This run uses the ASAP7 PDK with modified .lib files. The gates' delay, capacitance and power values were changed, so the results differ from those of the original ASAP7. The other PDK files (.lef, .gds, wire RC) are unchanged.

## src/rtl/ldst_pkg.sv

```systemverilog
// Shared encodings and helpers for the MEM-stage load/store initiator.
// Size codes, FSM states and lane masks used by ldst_unit and ldst_lane.
package ldst_pkg;

   localparam int DW = 64;

   localparam logic [1:0] SZ_B = 2'd0;
   localparam logic [1:0] SZ_H = 2'd1;
   localparam logic [1:0] SZ_W = 2'd2;
   localparam logic [1:0] SZ_D = 2'd3;

   typedef enum logic [2:0] {
      S_IDLE,
      S_RD,
      S_CAP,
      S_WR,
      S_RESP
   } state_t;

   // Right-aligned mask covering one lane of the given size.
   function automatic logic [DW-1:0] lane_mask(input logic [1:0] size);
      logic [DW-1:0] m;
      m = '0;
      case (size)
         SZ_B:    m = 64'h0000_0000_0000_00FF;
         SZ_H:    m = 64'h0000_0000_0000_FFFF;
         SZ_W:    m = 64'h0000_0000_FFFF_FFFF;
         default: m = '1;
      endcase
      return m;
   endfunction

   function automatic logic misaligned(input logic [1:0] size,
                                       input logic [2:0] off);
      logic m;
      m = 1'b0;
      case (size)
         SZ_B:    m = 1'b0;
         SZ_H:    m = off[0];
         SZ_W:    m = |off[1:0];
         default: m = |off;
      endcase
      return m;
   endfunction

endpackage

```

## src/rtl/ldst_lane.sv

```systemverilog
// Combinational lane logic: little-endian extract/extend for loads and
// lane merge into a captured word for read-modify-write stores.
module ldst_lane
   import ldst_pkg::*;
#(
   parameter int BITSIZE  = 64,
   parameter int OFF_BITS = 3
) (
   input  logic [BITSIZE-1:0]  word,
   input  logic [BITSIZE-1:0]  wdata,
   input  logic [1:0]          size,
   input  logic [OFF_BITS-1:0] off,
   input  logic                sign_ext,
   output logic [BITSIZE-1:0]  rdata,
   output logic [BITSIZE-1:0]  merged
);

   logic [OFF_BITS+2:0] sh;
   logic [BITSIZE-1:0]  lane;
   logic [BITSIZE-1:0]  mask;

   assign sh     = {off, 3'b000};
   assign lane   = word >> sh;
   assign mask   = BITSIZE'(lane_mask(size)) << sh;
   assign merged = (word & ~mask) | ((wdata << sh) & mask);

   always_comb begin
      rdata = '0;
      case (size)
         SZ_B: rdata = {{(BITSIZE-8){sign_ext & lane[7]}}, lane[7:0]};
         SZ_H: rdata = {{(BITSIZE-16){sign_ext & lane[15]}}, lane[15:0]};
         SZ_W: rdata = {{(BITSIZE-32){sign_ext & lane[31]}}, lane[31:0]};
         default: rdata = lane;
      endcase
   end

endmodule

```

## src/rtl/ldst_unit.sv

```systemverilog
// MEM-stage load/store requester driving a word-addressed Data_Memory;
// sub-dword stores are done as read-modify-write.
module ldst_unit
   import ldst_pkg::*;
#(
   parameter int BITSIZE  = 64,
   parameter int OFF_BITS = 3
) (
   input  logic               clk,
   input  logic               rst,
   input  logic               req_valid,
   output logic               req_ready,
   input  logic               req_write,
   input  logic [1:0]         req_size,
   input  logic               req_signed,
   input  logic [BITSIZE-1:0] req_addr,
   input  logic [BITSIZE-1:0] req_wdata,
   output logic               resp_valid,
   output logic [BITSIZE-1:0] resp_rdata,
   output logic               resp_err,
   output logic [BITSIZE-1:0] address,
   output logic [BITSIZE-1:0] writeData,
   output logic               memWrite,
   output logic               memRead,
   input  logic [BITSIZE-1:0] readData
);

   state_t              state;
   logic                r_write;
   logic                r_signed;
   logic [1:0]          r_size;
   logic [OFF_BITS-1:0] r_off;
   logic [BITSIZE-1:0]  r_wdata;
   logic [BITSIZE-1:0]  r_data;
   logic                r_err;
   logic                wr_q;
   logic [BITSIZE-1:0]  lane_rdata;
   logic [BITSIZE-1:0]  lane_merged;

   ldst_lane #(
      .BITSIZE  (BITSIZE),
      .OFF_BITS (OFF_BITS)
   ) u_lane (
      .word     (readData),
      .wdata    (r_wdata),
      .size     (r_size),
      .off      (r_off),
      .sign_ext (r_signed),
      .rdata    (lane_rdata),
      .merged   (lane_merged)
   );

   // A reset arriving on the write edge must not let the word be committed.
   assign memWrite = wr_q & ~rst;

   always_ff @(posedge clk) begin
      if (rst) begin
         state      <= S_IDLE;
         req_ready  <= 1'b1;
         resp_valid <= 1'b0;
         resp_rdata <= '0;
         resp_err   <= 1'b0;
         address    <= '0;
         writeData  <= '0;
         wr_q       <= 1'b0;
         memRead    <= 1'b0;
         r_write    <= 1'b0;
         r_signed   <= 1'b0;
         r_size     <= SZ_B;
         r_off      <= '0;
         r_wdata    <= '0;
         r_data     <= '0;
         r_err      <= 1'b0;
      end else begin
         resp_valid <= 1'b0;
         case (state)
            S_IDLE: begin
               if (req_valid && req_ready) begin
                  r_write   <= req_write;
                  r_size    <= req_size;
                  r_signed  <= req_signed;
                  r_off     <= req_addr[OFF_BITS-1:0];
                  r_wdata   <= req_wdata;
                  r_data    <= '0;
                  req_ready <= 1'b0;
                  if (misaligned(req_size, req_addr[OFF_BITS-1:0])) begin
                     r_err <= 1'b1;
                     state <= S_RESP;
                  end else begin
                     r_err   <= 1'b0;
                     address <= {req_addr[BITSIZE-1:OFF_BITS],
                                 {OFF_BITS{1'b0}}};
                     if (req_write && req_size == SZ_D) begin
                        writeData <= req_wdata;
                        wr_q      <= 1'b1;
                        state     <= S_WR;
                     end else begin
                        memRead <= 1'b1;
                        state   <= S_RD;
                     end
                  end
               end
            end
            S_RD: begin
               memRead <= 1'b0;
               state   <= S_CAP;
            end
            S_CAP: begin
               if (r_write) begin
                  writeData <= lane_merged;
                  wr_q      <= 1'b1;
                  state     <= S_WR;
               end else begin
                  r_data <= lane_rdata;
                  state  <= S_RESP;
               end
            end
            S_WR: begin
               wr_q  <= 1'b0;
               state <= S_RESP;
            end
            S_RESP: begin
               resp_valid <= 1'b1;
               resp_rdata <= r_data;
               resp_err   <= r_err;
               req_ready  <= 1'b1;
               state      <= S_IDLE;
            end
            default: state <= S_IDLE;
         endcase
      end
   end

endmodule

```

## config.mk

```make
export PLATFORM = asap7
export DESIGN_NAME = ldst_unit
export DESIGN_NICKNAME = d
export VERILOG_FILES = /design/src/rtl/ldst_pkg.sv /design/src/rtl/ldst_lane.sv /design/src/rtl/ldst_unit.sv
export SDC_FILE = /design/constraint.sdc
export NUM_CORES = 1
export LEC_CHECK = 0
export BC_NLDM_LIB_FILES = /design/modified/asap7sc7p5t_AO_RVT_FF_nldm_211120.lib /design/modified/asap7sc7p5t_INVBUF_RVT_FF_nldm_220122.lib /design/modified/asap7sc7p5t_OA_RVT_FF_nldm_211120.lib /design/modified/asap7sc7p5t_SIMPLE_RVT_FF_nldm_211120.lib /design/modified/asap7sc7p5t_SEQ_RVT_FF_nldm_220123.lib
export BUFFER_PORTS_ARGS = -buffer_cell BUFx3_ASAP7_75t_R
export CAP_MARGIN = 20
export CORE_UTILIZATION = 30
export CORNER = BC
export DETAILED_ROUTE_END_ITERATION = 8
export GPL_TIMING_DRIVEN = 0
export PLACE_DENSITY = 0.5
export SLEW_MARGIN = 20
export SYNTH_ARGS = -nofsm -noshare
export SYNTH_HDL_FRONTEND = slang
export SYNTH_SLANG_ARGS = --single-unit
```

## constraint.sdc

```tcl
# times in ps, capacitances in fF
create_clock -name clk -period 505 [get_ports clk]
set_clock_uncertainty 20 [all_clocks]
set_input_delay 50.5 -clock clk [delete_from_list [all_inputs] [get_ports clk]]
set_output_delay 50.5 -clock clk [all_outputs]
set_load 2 [all_outputs]
```

## asap7_excerpts/config.mk

```make
# Some lines of asap7/config.mk
# A value set with ?= is a default, which the design's own settings replace.
export DONT_USE_CELLS          = *x1p*_ASAP7* *xp*_ASAP7*
export DONT_USE_CELLS          += SDF* ICG*
export MIN_ROUTING_LAYER       ?= M2
export MIN_CLK_ROUTING_LAYER   ?= M4
export MAX_ROUTING_LAYER       ?= M7
```

## asap7_excerpts/tech.lef

```lef
# Some lines of asap7/lef/asap7_tech_1x_201209.lef
LAYER M1
  TYPE ROUTING ;
  DIRECTION VERTICAL ;
  PITCH 0.036 ;
  WIDTH 0.018 ;
END M1
LAYER M2
  TYPE ROUTING ;
  DIRECTION HORIZONTAL ;
  WIDTH 0.018 ;
  PITCH 0.045 0.036 ;
END M2
LAYER M3
  TYPE ROUTING ;
  DIRECTION VERTICAL ;
  PITCH 0.036 ;
  WIDTH 0.018 ;
END M3
LAYER M4
  TYPE ROUTING ;
  DIRECTION HORIZONTAL ;
  PITCH 0.048 ;
  WIDTH 0.024 ;
END M4
LAYER M5
  TYPE ROUTING ;
  DIRECTION VERTICAL ;
  PITCH 0.048 ;
  WIDTH 0.024 ;
END M5
LAYER M6
  TYPE ROUTING ;
  DIRECTION HORIZONTAL ;
  PITCH 0.064 ;
  WIDTH 0.032 ;
END M6
LAYER M7
  TYPE ROUTING ;
  DIRECTION VERTICAL ;
  PITCH 0.064 ;
  WIDTH 0.032 ;
  TYPE ROUTING ;
  DIRECTION VERTICAL ;
END M7
# Some lines of asap7/lef/asap7sc7p5t_28_R_1x_220121a.lef
SITE asap7sc7p5t
  CLASS CORE ;
  SIZE 0.054 BY 0.270 ;
END asap7sc7p5t
```

## asap7_excerpts/setRC.tcl

```tcl
# Some lines of asap7/setRC.tcl
# kohm/um and fF/um, for estimates until the routed wires are extracted.
set_layer_rc -layer M2 -resistance 4.62311E-02 -capacitance 1.84542E-01
set_layer_rc -layer M3 -resistance 3.63251E-02 -capacitance 1.53955E-01
set_layer_rc -layer M4 -resistance 2.03083E-02 -capacitance 1.89434E-01
set_layer_rc -layer M5 -resistance 1.93005E-02 -capacitance 1.71593E-01
set_layer_rc -layer M6 -resistance 1.18619E-02 -capacitance 1.76146E-01
set_layer_rc -layer M7 -resistance 1.25311E-02 -capacitance 1.47030E-01
set_wire_rc -signal -resistance 3.23151E-02 -capacitance 1.73323E-01
set_wire_rc -clock -resistance 5.13971E-02 -capacitance 1.44549E-01
```

## asap7_excerpts/modified/cells.lib

```liberty
/* Modified .lib (not the original ASAP7 values) */
/* An excerpt, not the whole library; the values are the modified ones that the flow read. Cells:
   for some kinds of gate, the type with the most instances after synthesis of the first run. It
   also covers part of the worst setup path after synthesis of the first run. Some of that path's
   arcs have their delay table, with only the index points near the path's slews and loads. Of an
   arc's conditions, only those that set its delay on the path are kept. Further tables are
   examples, with their first few index points only. All files have the units and conditions of the
   first. Other cells, attributes and tables are omitted. */
/* /design/modified/asap7sc7p5t_AO_RVT_FF_nldm_211120.lib (modified) */
library (asap7sc7p5t_AO_RVT_FF_nldm_211120) {
  delay_model : table_lookup;
  capacitive_load_unit (1,ff);
  leakage_power_unit : "1pW";
  time_unit : "1ps";
  voltage_unit : "1V";
  input_threshold_pct_fall : 50;
  input_threshold_pct_rise : 50;
  nom_voltage : 0.77;
  output_threshold_pct_fall : 50;
  output_threshold_pct_rise : 50;
  slew_lower_threshold_pct_fall : 10;
  slew_lower_threshold_pct_rise : 10;
  slew_upper_threshold_pct_fall : 90;
  slew_upper_threshold_pct_rise : 90;
  lu_table_template (delay_template_7x7_x1) {
    variable_1 : input_net_transition;
    variable_2 : total_output_net_capacitance;
  }
  cell (AO21x1_ASAP7_75t_R) {
    area : 0.08748;
    leakage_power () {
      value : 62.3315;
    }
    pin (Y) {
      direction : output;
      function : "(A1 * A2) + (B)";
      timing () {
        related_pin : "A1";
        timing_sense : positive_unate;
        timing_type : combinational;
        cell_rise (delay_template_7x7_x1) {
          index_1 ("5, 10, 20");
          index_2 ("0.72, 1.44");
          values ( \
            "15.8741, 18.8025", \
            "17.0044, 19.9376", \
            "18.8758, 21.8627" \
          );
        }
      }
    }
    pin (A1) {
      direction : input;
      capacitance : 0.558007;
    }
    pin (A2) {
      direction : input;
      capacitance : 0.570756;
    }
    pin (B) {
      direction : input;
      capacitance : 0.571017;
    }
  }
}
/* /design/modified/asap7sc7p5t_INVBUF_RVT_FF_nldm_220122.lib (modified) */
library (asap7sc7p5t_INVBUF_RVT_FF_nldm_211120) {
  lu_table_template (delay_template_7x7_x1) {
    variable_1 : input_net_transition;
    variable_2 : total_output_net_capacitance;
  }
  power_lut_template (power_template_7x7_x1) {
    variable_1 : input_transition_time;
    variable_2 : total_output_net_capacitance;
  }
  cell (BUFx2_ASAP7_75t_R) {
    area : 0.0729;
    leakage_power () {
      value : 58.2757;
    }
    pin (Y) {
      direction : output;
      function : "A";
      internal_power () {
        related_pin : "A";
        rise_power (power_template_7x7_x1) {
          index_1 ("5, 10");
          index_2 ("1.44, 2.88, 5.76");
          values ( \
            "0.261356, 0.273283, 0.285942", \
            "0.253533, 0.263919, 0.27597" \
          );
        }
      }
    }
    pin (A) {
      direction : input;
      capacitance : 0.588583;
    }
  }
  cell (BUFx3_ASAP7_75t_R) {
    area : 0.08748;
    pin (Y) {
      direction : output;
      function : "A";
      timing () {
        related_pin : "A";
        timing_sense : positive_unate;
        timing_type : combinational;
        cell_rise (delay_template_7x7_x1) {
          index_1 ("10, 20, 40");
          index_2 ("1.44, 2.88");
          values ( \
            "20.2168, 22.7575", \
            "24.3713, 26.9423", \
            "29.8714, 32.5379" \
          );
        }
      }
    }
    pin (A) {
      direction : input;
      capacitance : 0.707383;
    }
  }
  cell (INVx1_ASAP7_75t_R) {
    area : 0.04374;
    leakage_power () {
      value : 33.2685;
    }
    pin (Y) {
      direction : output;
      function : "!A";
      timing () {
        related_pin : "A";
        timing_sense : negative_unate;
        timing_type : combinational;
        cell_rise (delay_template_7x7_x1) {
          index_1 ("5, 10, 20");
          index_2 ("0.72, 1.44");
          values ( \
            "6.38359, 8.81087", \
            "8.20021, 10.8778", \
            "10.7711, 14.3277" \
          );
        }
      }
    }
    pin (A) {
      direction : input;
      capacitance : 0.546973;
    }
  }
}
/* /design/modified/asap7sc7p5t_OA_RVT_FF_nldm_211120.lib (modified) */
library (asap7sc7p5t_OA_RVT_FF_nldm_211120) {
  lu_table_template (delay_template_7x7_x1) {
    variable_1 : input_net_transition;
    variable_2 : total_output_net_capacitance;
  }
  power_lut_template (power_template_7x7_x1) {
    variable_1 : input_transition_time;
    variable_2 : total_output_net_capacitance;
  }
  cell (OA211x2_ASAP7_75t_R) {
    area : 0.11664;
    leakage_power () {
      value : 69.2181;
    }
    pin (Y) {
      direction : output;
      function : "(A1 * B * C) + (A2 * B * C)";
      timing () {
        related_pin : "B";
        timing_sense : positive_unate;
        timing_type : combinational;
        when : "(A1 * !A2 * C)";
        cell_rise (delay_template_7x7_x1) {
          index_1 ("5, 10, 20");
          index_2 ("1.44, 2.88, 5.76");
          values ( \
            "26.5804, 30.4025, 36.7555", \
            "27.9363, 31.7571, 38.1129", \
            "30.7759, 34.5974, 40.9479" \
          );
        }
      }
      internal_power () {
        related_pin : "C";
        when : "(!A1 * A2 * B)";
        rise_power (power_template_7x7_x1) {
          index_1 ("5, 10");
          index_2 ("1.44, 2.88, 5.76");
          values ( \
            "0.162054, 0.16629, 0.17281", \
            "0.160551, 0.164644, 0.171221" \
          );
        }
      }
    }
    pin (A1) {
      direction : input;
      capacitance : 0.373405;
    }
    pin (A2) {
      direction : input;
      capacitance : 0.393589;
    }
    pin (B) {
      direction : input;
      capacitance : 0.301542;
    }
    pin (C) {
      direction : input;
      capacitance : 0.30861;
    }
  }
}
/* /design/modified/asap7sc7p5t_SIMPLE_RVT_FF_nldm_211120.lib (modified) */
library (asap7sc7p5t_SIMPLE_RVT_FF_nldm_250407) {
  lu_table_template (delay_template_7x7) {
    variable_1 : input_net_transition;
    variable_2 : total_output_net_capacitance;
  }
  cell (AND2x2_ASAP7_75t_R) {
    area : 0.08748;
    cell_leakage_power : 63.9726;
    leakage_power () {
      value : 63.9726;
    }
    pin (Y) {
      direction : output;
      function : "(A * B)";
      timing () {
        related_pin : "A";
        timing_sense : positive_unate;
        timing_type : combinational;
        cell_rise (delay_template_7x7) {
          index_1 ("5, 10");
          index_2 ("1.44, 2.88");
          values ( \
            "16.419, 19.2304", \
            "17.5149, 20.3236" \
          );
        }
      }
    }
    pin (A) {
      direction : input;
      capacitance : 0.401524;
    }
    pin (B) {
      direction : input;
      capacitance : 0.409678;
    }
  }
  cell (NAND2x1_ASAP7_75t_R) {
    area : 0.08748;
    cell_leakage_power : 46.7346;
    leakage_power () {
      value : 46.7346;
    }
    pin (Y) {
      direction : output;
      function : "(!A) + (!B)";
      timing () {
        related_pin : "B";
        timing_sense : negative_unate;
        timing_type : combinational;
        cell_fall (delay_template_7x7) {
          index_1 ("20, 40, 80");
          index_2 ("1.44, 2.88");
          values ( \
            "11.9504, 16.5886", \
            "14.7335, 20.8686", \
            "17.651, 25.8798" \
          );
        }
      }
    }
    pin (A) {
      direction : input;
      capacitance : 0.960292;
    }
    pin (B) {
      direction : input;
      capacitance : 0.961689;
    }
  }
  cell (NOR2x1_ASAP7_75t_R) {
    area : 0.08748;
    cell_leakage_power : 33.4872;
    leakage_power () {
      value : 33.4872;
    }
    pin (Y) {
      direction : output;
      function : "(!A * !B)";
      timing () {
        related_pin : "A";
        timing_sense : negative_unate;
        timing_type : combinational;
        cell_rise (delay_template_7x7) {
          index_1 ("5, 10");
          index_2 ("0.72, 1.44");
          values ( \
            "9.6102, 12.2858", \
            "11.3364, 14.0974" \
          );
        }
      }
    }
    pin (A) {
      direction : input;
      capacitance : 0.81708;
    }
    pin (B) {
      direction : input;
      capacitance : 0.828143;
    }
  }
  cell (OR3x1_ASAP7_75t_R) {
    area : 0.08748;
    cell_leakage_power : 53.877;
    leakage_power () {
      value : 53.877;
    }
    pin (Y) {
      direction : output;
      function : "(A) + (B) + (C)";
    }
    pin (A) {
      direction : input;
      capacitance : 0.601399;
    }
    pin (B) {
      direction : input;
      capacitance : 0.564132;
    }
    pin (C) {
      direction : input;
      capacitance : 0.594567;
    }
  }
  cell (OR4x1_ASAP7_75t_R) {
    area : 0.10206;
    pin (Y) {
      direction : output;
      function : "(A) + (B) + (C) + (D)";
      timing () {
        related_pin : "D";
        timing_sense : positive_unate;
        timing_type : combinational;
        cell_fall (delay_template_7x7) {
          index_1 ("20, 40");
          index_2 ("0.72, 1.44");
          values ( \
            "42.5013, 46.913", \
            "46.1375, 50.6428" \
          );
        }
      }
    }
    pin (A) {
      direction : input;
      capacitance : 0.604376;
    }
    pin (B) {
      direction : input;
      capacitance : 0.564553;
    }
    pin (C) {
      direction : input;
      capacitance : 0.563347;
    }
    pin (D) {
      direction : input;
      capacitance : 0.580008;
    }
  }
  cell (TIELOx1_ASAP7_75t_R) {
    area : 0.04374;
    cell_leakage_power : 1.9185;
    leakage_power () {
      value : 1.9185;
    }
    pin (L) {
      direction : output;
      function : "0";
    }
  }
}
/* /design/modified/asap7sc7p5t_SEQ_RVT_FF_nldm_220123.lib (modified) */
library (asap7sc7p5t_SEQ_RVT_FF_nldm_220123) {
  lu_table_template (delay_template_7x7) {
    variable_1 : input_net_transition;
    variable_2 : total_output_net_capacitance;
  }
  power_lut_template (passive_power_template_7x1) {
    variable_1 : input_transition_time;
  }
  cell (DFFHQNx1_ASAP7_75t_R) {
    area : 0.2916;
    leakage_power () {
      value : 143.163;
    }
    pin (QN) {
      direction : output;
      function : "IQN";
      timing () {
        related_pin : "CLK";
        timing_sense : non_unate;
        timing_type : rising_edge;
        cell_rise (delay_template_7x7) {
          index_1 ("5, 10");
          index_2 ("2.88, 5.76");
          values ( \
            "87.6178, 106.398", \
            "90.7887, 109.611" \
          );
        }
      }
    }
    pin (CLK) {
      direction : input;
      capacitance : 0.433268;
      internal_power () {
        when : "(!D * !QN)";
        fall_power (passive_power_template_7x1) {
          index_1 ("5, 10");
          values ( \
            "0.503657, 0.499592" \
          );
        }
      }
    }
    pin (D) {
      direction : input;
      capacitance : 0.51572;
    }
    ff (IQN,IQNN) {
      clocked_on : "CLK";
      next_state : "!D";
    }
  }
}
```

The following results are with the modified .lib, not the original.
# == Use of the excerpt's cells after synthesis of the first run ==
# synth_cell_usage
lib_cell,count,total_area_um2
DFFHQNx1,333,97.103
BUFx2,323,23.547
INVx1,290,12.685
OA211x2,286,33.359
NAND2x1,268,23.445
AO21x1,122,10.673
AND2x2,90,7.873
OR3x1,40,3.499
NOR2x1,38,3.324
BUFx3,33,2.887
OR4x1,4,0.408
TIELOx1,1,0.044
types not in the excerpt (22),511,66.047
all cells,2339,284.893

# == Worst setup path after synthesis of the first run, arc by arc ==
# OpenSTA, ideal clock, no wires.
# synth_path_start
path_type,register to register
launch_clock_arrival_ps,0.0
# synth_path_arcs
lib_cell,pins,edge_in_out,in_slew_ps,fanout,load_cap_fF,cell_delay_ps,t_out_ps
DFFHQNx1,CLK->QN,rise->rise,0.0,7,4.81,97.0,97.0
NAND2x1,B->Y,rise->fall,75.6,4,2.45,22.9,120.0
OR4x1,D->Y,fall->fall,32.1,1,0.71,44.6,164.6
BUFx3,A->Y,fall->fall,16.1,9,5.23,30.0,194.6
OR2x2,B->Y,fall->fall,18.6,1,1.36,30.9,225.5
BUFx6f,A->Y,fall->fall,12.2,6,6.19,24.4,249.9
BUFx12f,A->Y,fall->fall,13.5,10,12.20,25.9,275.8
BUFx12f,A->Y,fall->fall,15.1,10,9.62,25.5,301.4
NAND2x1,B->Y,fall->rise,13.2,1,0.30,8.6,310.0
OA211x2,B->Y,rise->rise,16.5,1,0.71,27.8,337.8
BUFx3,A->Y,rise->rise,10.7,1,0.52,18.9,356.7
# synth_path_end
t_arrival_ps,356.7
required_ps,453.8
slack_ps,97.2

The following results are with the modified .lib, not the original.
==> qor.csv, run 1 <==
stage,metric,value,unit
synth,synthCells,2339,
synth,ys_warn_count,1,
timing,period_needed,499,ps
pwr,p_leak,0.186,uW
cts,cts.clk_slew.worst_paths,20,ps
route,viasPerCell,7.41,
synth,synthDistinctLibCells,34,
route,routedWlPerCell,3.12,um
cts,cts_sinks,333,
synth,yosysTopAreaCellShare,0.341,
placed_design,hpwl,8880,um
route,ant_nets,0,
finish,final_nets,3535,
placed_design,place_congestion,0.677,
cts,cts_buffer_depth,3,
critical_path,slowest_stage,DFFHQNx2,
min_path,hold_class,in2reg,
synth,syn_area,285,um2
die,dieArea,1080,um2
critical_path,end_kind,register,
route,first_iter_violations,582,
timing,fin_setup_tns,0,ps
timing,setup_viol,0,
synth,ys_seq_area_frac,0.341,
pwr,max-vdd-ir-drop,3.59,mV
placed_design,port_buffers,392,
critical_path,worst_ep_arrival_time,580,ps
die,row_count,113,
pwr,power_density,9930,nW/um2
critical_path,crit_path_max_fanout,10,
critical_path,crit_chain,INVx1 > BUFx2 > BUFx2 > BUFx2 > AOI21x1 > BUFx2 > OA222x2 > BUFx2 > OA22x2 > AOI211x1 > BUFx2,
cts,clock_latency,116,ps
global_route,grt_pass1_vias,24000,
synth,ys_seq_elements,333,
route,drt_wl_total,11300,um
die,die-height,32.8,um
synth,postSynthAreaPerCell,0.122,um2
timing,fin_crit_sh,0.987,
global_route,grt.total_usage,0.121,
die,chipWidth,32.8,um
cts,htreeDepth,1,
finish,diodes,0,
critical_path,critPathMostFrequentCell,BUFx2,
timing,rsz0062_at_grt,false,
cts,root_buffer,BUFx8,
timing,timing.final.max_slew_violations,0,
route,firstDrtPassIters,4,
synth,synth_area_leader_cell,DFFHQNx1,
route,route.detailed.drc,0,
critical_path,max_stage_delay,117,ps
cts,cts_made_buffers,19,
synth,synth_top_cells_by_area,"DFFHQNx1 (34%), OA211x2 (12%), BUFx2 (8.3%)",
critical_path,cp-start-kind,register,
timing,worst_pin_slew,103,ps
die,core-area,939,um2
finish,drive_gt1_frac,0.590,
global_route,grt_pass1_wl,15700,um
critical_path,critPathKind,reg2reg,
route,dr_total_vias,26900,
outcome,status,completed,
timing,slew_headroom,0.678,
timing,clock.fmax,2010,MHz
finish,area_growth,32.4,%
flow_run,maxCapViolCount,0,
die,initial_core_util,0.303,
global_route,grt-ovfl-total,0,
timing,finalHoldViolCount,0,
die,ios,396,
placed_design,placed_cell_area,328,um2
cts,cts_tree,done,
critical_path,cp.required,587,ps
finish,postLayoutCellArea,377,um2
global_route,grt_max_degree,25,
## where the power goes
group	total, uW	switching, uW	internal [uW]
clock network	751	338	413
logic	2060	1030	1020
registers	936	111	825
## what timing repair did
item / CTS / global route
hold endpoints to repair: 288 / 1
setup buffers: 0 / 2
hold buffers: 579 / 1
setup endpoints to repair: 0 / 9
resized for setup: 0 / 4
## cells in the final DEF (no fill, tap or decap), types with 4 or more instances in the layout
cell type  netlist  routed
OR3x1           40      40
BUFx6f           5       7
AO22x1          13      13
INVx1          290     294
OA222x2          7       7
OA21x2         160     160
AOI22x1          8       8
OAI22x1         72      72
BUFx8            0       4
BUFx2          323     902
OA22x2          34      34
BUFx3           33     428
OR2x2           13      13
DFFHQNx1       333     330
AND3x1          21      21
NAND2x1        268     268
AOI211x1        62      62
AO21x1         122     122
NOR2x1          38      38
BUFx4f           7       7
AO222x2          6       6
BUFx16f          0      16
AND2x2          90      90
OR4x1            4       4
AO32x1          14      14
AO221x1         47      47
AOI21x1         30      30
OA211x2        286     286
## per-stage QoR
stage	instances	hold slack, ps	setup WS (ps)	total power (uW)	utilization
after floorplan	2341	35.5	97.2	2300	-
after global placement	3016	46.6	28.1	2770	0.349
after detailed placement	3016	46.7	29.1	2770	0.349
after CTS	3628	0.220	8.22	3720	0.401
after global routing	3631	3.25	0.902	3850	0.402
final	3631	7.07	6.48	3750	0.402
## area by class of cell
cell class              count  area [um2]
multi-input cells        1343         146
flip-flops and latches    333        97.1
tie cells                   3       0.131
repair buffers            974        76.7
well taps                 283        8.25
inverters                 292        12.8
clock buffers              22        6.12
plain buffers             370        28.5
clock inverters            11        1.08
fillers                  4957         562
## critical path: cells and delay by family, from the launching register on
kind,cells,cell delay [ps]
AOI/OAI and AO/OA,4,87
buffers and inverters,7,253
DFF,1,117
## sequential cells by signal (all words and copies together) (netlist names)
signal and flops:
r_data 64, r_wdata 64, resp_rdata 64, writeData 64, address 61, r_off 3
state 3, r_size 2, memRead 1, r_err 1, r_signed 1, r_write 1
req_ready 1, resp_err 1, resp_valid 1, wr_q 1
## layer usage
layer	track usage	wire length, um
M2	0.289	4420
M3	0.235	5120
M4	0.0422	1390
M5	0.0252	388
M6	0	0
M7	0	10
## synthesized netlist by cell type
cell type,instances
OA21x2,160
OR3x1,40
OAI21x1,3
OA22x2,34
TIELOx1,1
NAND2x2,2
AO221x1,47
AND3x1,21
OR4x1,4
AOI221x1,1
AND5x1,1
OA222x2,7
NAND2x1,268
AOI211x1,62
AO222x2,6
DFFHQNx1,333
NOR2x1,38
BUFx4f,7
AO21x1,122
BUFx2,323
AOI21x1,30
AOI22x1,8
NOR3x1,1
INVx2,2
OR2x2,13
OA211x2,286
BUFx6f,5
OAI22x1,72
AND2x2,90
BUFx3,33
AO22x1,13
BUFx12f,2
AO32x1,14
INVx1,290
## cells by family after synthesis
logic type,count (synthesis),synth area share
buf+inv,662,0.145
flops,333,0.341
simple gates,478,0.148
other cells,1,0.000154
compound gates,865,0.366
## path summary, 6_finish.rpt
| path | slack, ps | depth (start not counted) | startpoint | end |
|---|---|---|---|---|
| worst max-delay path | 6 | 11 | r_off[0] | r_data[21] |
| worst min-delay path | 7 | 5 | readData[39] | writeData[39] |
| worst max register to register | 6 | 11 | r_off[0] | r_data[21] |
| worst min register to register | 43 | 1 | r_data[7] | resp_rdata[7] |
(Power assumes the default switching activity.)
==> run 2, diff against run 1 <==
==> constraint.sdc (replaced) <==
# times in ps, capacitances in fF
create_clock -name clk -period 505 [get_ports clk]
set_clock_uncertainty 20 [all_clocks]
set_input_delay 0 -clock clk [delete_from_list [all_inputs] [get_ports clk]]
set_output_delay 0 -clock clk [all_outputs]
set_load 2 [all_outputs]
The following results are with the modified .lib, not the original.
==> run 2 against run 1 <==
Against the previous run: power is 6.5% higher; count of clock-buffer cells in the layout unchanged; combinational power up 12%; final area grew 11%; non-clock buffer count grew 568; worst setup slack gained 1.3 ps; global-route usage fell by 0.15 points; routed wire length grew 3.5%; first-iteration DRC count is 7.0% lower; sequential cell count unchanged; register-to-register slack about the same; sequential share of layout area shrank 2.5 points; critical endpoint is now r_data[30]; largest cell class is now buffers; largest power group unchanged; highest routed layer is now M6.
==> qor.csv, run 2 (synthesis gave the netlist of run 1 again) <==
stage,metric,value,unit
critical_path,critPathKind,reg2reg,
cts,clock_latency,116,ps
cts,cts_sinks,333,
die,row_count,113,
timing,worst_pin_slew,104,ps
route,viasPerCell,7.09,
die,dieArea,1080,um2
critical_path,cp_num_buf_inv,6,
timing,period_needed,497,ps
cts,cts_made_buffers,19,
global_route,grt-ovfl-total,0,
route,firstDrtPassIters,4,
finish,diodes,0,
timing,finalHoldViolCount,0,
cts,htreeDepth,1,
global_route,grt_pass1_wl,15600,um
die,ios,396,
placed_design,dp_cells,3016,
pwr,max-vdd-ir-drop,3.65,mV
min_path,hold_class,in2reg,
global_route,grt_pass1_vias,24200,
critical_path,slowest_stage,DFFHQNx1,
timing,rsz0062_at_grt,false,
timing,setup_viol,0,
finish,drive_gt1_frac,0.649,
timing,fin_crit_sh,0.985,
critical_path,cp.required,574,ps
finish,layout_common_cells,"BUFx2 (1473), BUFx3 (425), DFFHQNx1 (331), INVx1 (294), OA211x2 (286)",
critical_path,max_stage_delay,121,ps
timing,timing.final.max_slew_violations,0,
placed_design,hpwl,8880,um
flow_run,maxCapViolCount,0,
pwr,power_density,9530,nW/um2
outcome,status,completed,
route,drt_wl_total,11700,um
placed_design,port_buffers,392,
cts,cts.clk_slew.worst_paths,20,ps
critical_path,cp-start-kind,register,
finish,n_fill_cell,4917,
global_route,grt_max_degree,25,
critical_path,crit_path_max_fanout,10,
cts,cts_setup_buffers,0,
critical_path,crit_family,buffers and inverters,
route,dr_total_vias,29800,
pwr,p_leak,0.204,uW
cts,cts_buffer_depth,3,
die,core-area,939,um2
critical_path,crit_chain,BUFx3 > BUFx3 > BUFx3 > BUFx2 > AO32x1 > AOI21x1 > BUFx2 > OA22x2 > BUFx2 > AOI211x1,
die,initial_core_util,0.303,
timing,clock.fmax,2010,MHz
die,chipWidth,32.8,um
route,routedWlPerCell,2.79,um
placed_design,place_congestion,0.677,
finish,utilization,0.446,
finish,fin_cells,4199,
timing,slew_headroom,0.675,
finish,area_growth,46.9,%
finish,final_nets,4103,
route,first_iter_violations,541,
critical_path,worst_ep_arrival_time,567,ps
critical_path,end_kind,register,
global_route,grt.total_usage,0.120,
route,route.detailed.drc,0,
pwr,total_power,3990,uW
finish,final_common_cell,BUFx2,
timing,fin_setup_tns,0,ps
die,die-height,32.8,um
cts,cts_tree,done,
cts,root_buffer,BUFx8,
route,ant_nets,0,
[run 2: cell types whose count changed in the layout (fill, tap and decap cells not counted), sizes merged]
| cell | before | now |
|---|---|---|
| BUF | 1366 | 1934 |
[run 2: layout make-up]
cell class	count	area (um2)	area share
Buffer	370	28.5	0.0681
Clock buffer	22	6.12	0.0146
Clock inverter	11	1.08	0.00258
Inverter	292	12.8	0.0306
Multi-Input combinational cell	1343	146	0.350
Sequential cell	333	97.1	0.232
Tap cell	283	8.25	0.0197
Tie cell	3	0.131	0.000313
Timing Repair Buffer	1542	118	0.282
[run 2: path summary, 6_finish.rpt]
path | to | start | cells after the start | slack [ps]
worst min-delay path | r_wdata[29] | req_wdata[29] | 8 | 4
worst max-delay path | r_data[30] | r_off[0] | 10 | 8
worst min register to register | resp_rdata[7] | r_data[7] | 1 | 44
worst max register to register | r_data[30] | r_off[0] | 10 | 8
[run 2: stage by stage]
step	hold WS (ps)	setup slack [ps]	cell area [um2]
2_1_floorplan	-15.0	97.2	285
3_3_place_gp	16.4	28.1	328
3_5_place_dp	16.6	29.1	328
4_1_cts	-98.9	14.5	379
5_1_grt	-0.0295	2.95	419
6_report	3.74	7.82	419
[run 2: where the power goes]
group	total [uW]	internal, uW	switching (uW)
Clock	753	413	340
Sequential	936	825	111
Combinational	2300	1210	1090
Total	3990	2450	1540
[run 2: repair_timing]
action,CTS,global route
endpoints found under the hold margin,332,271
resized for setup,0,2
endpoints found under the setup margin,0,6
hold buffers,612,538
[run 2: worst register-to-register path, delay by kind of cell (launching register included)]
kind	cells	stage delay (ps)
DFF	1	121
buffers and inverters	6	242
AOI/OAI and AO/OA	4	89
[run 2: routing by layer]
layer,global-route usage,wire (um)
M4,0.0414,1460
M5,0.0248,352
M7,0,0
M6,0,2
M3,0.234,5480
M2,0.284,4430
==> run 3, diff against run 2 <==
--- a/config.mk
+++ b/config.mk
@@ -18,2 +18,4 @@
 export SYNTH_HDL_FRONTEND = slang
+export SYNTH_HIERARCHICAL = 1
+export SYNTH_MINIMUM_KEEP_SIZE = 0
 export SYNTH_SLANG_ARGS = --single-unit
--- a/constraint.sdc
+++ b/constraint.sdc
@@ -5,2 +5,2 @@
 set_output_delay 0 -clock clk [all_outputs]
-set_load 2 [all_outputs]
+set_load 0.5 [all_outputs]
The following results are with the modified .lib, not the original.
==> run 3 against run 2 <==
Against the previous run: count of clock-buffer cells in the layout unchanged; global-route usage decreased by 0.18 points; worst setup slack got worse by 0.31 ps; routed wire length increased by 3.4%; sequential power decreased by 15%; sequential cell count unchanged; final cell count increased by 2.9%; synthesized cell count increased by 6.5%; via count increased by 2.2%; die area increased by 3.9%; critical endpoint is now writeData[61]; largest cell class is now multi-input combinational cells.
==> qor.csv, run 3 <==
stage,metric,value,unit
outcome,status,completed,
synth,ys.flop_type,DFFHQNx1,
finish,fin_cells,4319,
global_route,m4_usage,0.0460,
pwr,power_density,7380,nW/um2
critical_path,crit_chain,INVx2 > INVx2 > BUFx6f > BUFx3 > BUFx3 > AOI21x1 > AO21x1 > OA211x2 > AOI21x1 > AND3x1 > AOI21x1 > AOI211x1,
min_path,min_path_cells,6,
global_route,grt-ovfl-total,0,
critical_path,reg2reg_slack,8,ps
synth,synthAdderAreaFrac,0,
timing,fin_setup_tns,0,ps
pwr,p_leak,0.210,uW
cts,cts_buffer_depth,3,
synth,ys_seq_area_frac,0.327,
timing,worst_pin_slew,117,ps
die,core-area,983,um2
placed_design,place_congestion,0.657,
finish,n_fill_cell,5012,
critical_path,critPathKind,reg2reg,
global_route,grt_max_degree,26,
placed_design,hpwl,8960,um
timing,rsz0062_at_grt,false,
timing,timing.final.max_slew_violations,0,
finish,drive_gt1_frac,0.607,
synth,synthSimpleGateAreaFrac,0.162,
flow_run,maxCapViolCount,0,
finish,final_nets,4216,
route,route.detailed.drc,0,
finish,seqCellArea,97.1,um2
timing,finalHoldViolCount,0,
timing,clock.fmax,2010,MHz
synth,synth_area_leader_cell,DFFHQNx1,
critical_path,reg2reg_to,writeData[61],
critical_path,max_stage_delay,95,ps
route,drt_wl_total,12100,um
synth,ys_warn_count,33,
timing,fin_crit_sh,0.985,
critical_path,crit_family,buffers and inverters,
die,die-height,33.4,um
placed_design,port_buffers,391,
synth,syn_area,297,um2
global_route,grt-busiest-layer,M2,
cts,clock_latency,114,ps
finish,final_common_cell,BUFx2,
timing,period_needed,497,ps
route,viasPerCell,7.05,
route,ant_nets,0,
critical_path,r2r-start,r_off[0],
synth,ys_seq_elements,333,
route,first_iter_violations,619,
placed_design,dp_cells,3176,
die,row_count,116,
synth,postSynthAreaPerCell,0.119,um2
cts,cts_made_buffers,19,
synth,yosys.area_share.xor_xnor,0,
die,initial_core_util,0.302,
synth,yosysTopAreaCellShare,0.327,
global_route,grt_pass1_wl,16000,um
global_route,use_m2,0.264,
pwr,max-vdd-ir-drop,3.14,mV
synth,synthCells,2492,
critical_path,critPathMostFrequentCell,AOI21x1,
cts,cts.clk_slew.worst_paths,22,ps
finish,diodes,0,
synth,synth_comb_area_leader,compound AO/OA/AOI/OAI gates,
route,routedWlPerCell,2.81,um
pwr,total_power,3160,uW
critical_path,crit_path_max_fanout,10,
die,chipWidth,33.4,um
finish,utilization,0.436,
die,dieArea,1120,um2
synth,synthDistinctLibCells,38,
cts,root_buffer,BUFx8,
cts,cts_tree,done,
cts,htreeDepth,1,
critical_path,cp-start-kind,register,
synth,ys_top_cells_by_count,"INVx1 (377), DFFHQNx1 (333), BUFx2 (328)",
global_route,grt.total_usage,0.118,
die,ios,396,
finish,layout_common_cells,"BUFx2 (1439), BUFx3 (411), INVx1 (376), DFFHQNx1 (333), AO21x1 (205)",
finish,area_growth,44.3,%
synth,synth-async-reset-ratio,0,
finish,multiInputGateArea,156,um2
critical_path,cp_num_buf_inv,5,
route,firstDrtPassIters,7,
cts,cts_sinks,333,
min_path,holdPathEnd,writeData[63],
timing,setup_slack,7.51,ps
min_path,hold_class,in2reg,
timing,slew_headroom,0.635,
critical_path,worst_ep_arrival_time,569,ps
timing,setup_viol,0,
cts,cts_setup_buffers,0,
global_route,grt_pass1_vias,25700,
placed_design,place_worst_setup_slack,14.6,ps
min_path,hold_start,rst,
route,dr_total_vias,30400,
synth,synth_compound_area_frac,0.364,
critical_path,slowest_stage,DFFHQNx1,
critical_path,end_kind,register,
synth,yosysMostFrequentCell,INVx1,
global_route,m3_usage,0.231,
critical_path,cp.required,577,ps
synth,synth_top_cells_by_area,"DFFHQNx1 (33%), BUFx2 (8.1%), OA211x2 (7.1%)",
critical_path,reg2reg_depth,12,
[run 3: cell types whose count changed in the layout (fill, tap and decap cells not counted), moves of 70 or more]
| cell | previous run | this run |
|---|---|---|
| INVx1 | 294 | 376 |
| OR2x2 | 13 | 83 |
| NAND2x1 | 268 | 38 |
| AND3x1 | 21 | 96 |
| AO21x1 | 122 | 205 |
| OA211x2 | 286 | 180 |
[run 3: area by class of cell]
class,count,area share
multi-input combinational,1422,0.364
timing repair buffer,1502,0.269
sequential,333,0.227
buffer,358,0.0631
inverter,378,0.0387
tap,291,0.0198
clock buffer,22,0.0143
clock inverter,10,0.00371
tie,3,0.000306
[run 3: report_power, final]
group | internal [uW] | switching (uW) | leakage, uW
clock network | 416 | 345 | 0.00493
logic | 838 | 766 | 0.153
registers | 768 | 25.3 | 0.0518
total | 2020 | 1140 | 0.210
[run 3: worst max-delay path by stage]
stage          startpoint             to  slack (ps)  depth (start not counted)
2_1_floorplan    r_off[1]  writeData[50]          91                         11
3_3_place_gp     r_off[1]  writeData[51]          17                         11
3_5_place_dp     r_off[1]  writeData[51]          15                         11
4_1_cts          r_off[0]  writeData[61]           4                         12
5_1_grt          r_off[0]  writeData[42]           3                         12
6_report         r_off[0]  writeData[61]           8                         12
[run 3: through the flow]
step	area (um2)	hold WS, ps
finish	428	2.03
global route	428	-1.74
CTS	394	-98.1
detailed placement	339	5.88
global placement	339	5.80
floorplan	297	-15.0
[run 3: tightest hold or removal path, delay by kind of cell]
kind	cells	cell delay, ps
buf+inv	5	149
compound gates	1	14
[run 3: repair_timing]
item                                    in CTS  in global routing
hold buffers                               642                469
resized for setup                            0                  2
endpoints found under the setup margin       0                 12
endpoints found under the hold margin      292                214
[run 3: kinds of logic after synthesis]
logic type             Yosys count
flip-flops                     333
AND/OR/NAND/NOR                539
buffers and inverters          736
other                            1
AO/OA/AOI/OAI                  883
[run 3: layer usage]
| metal | routed length (um) | part of all wire | vias to the layer above |
|---|---|---|---|
| M1 | - | - | 11400 |
| M2 | 4410 | 0.36 | 16200 |
| M3 | 5690 | 0.47 | 2372 |
| M4 | 1430 | 0.12 | 424 |
| M5 | 579 | 0.048 | 16 |
| M6 | 3 | 0.00025 | 6 |
| M7 | 7 | 0.00058 | - |
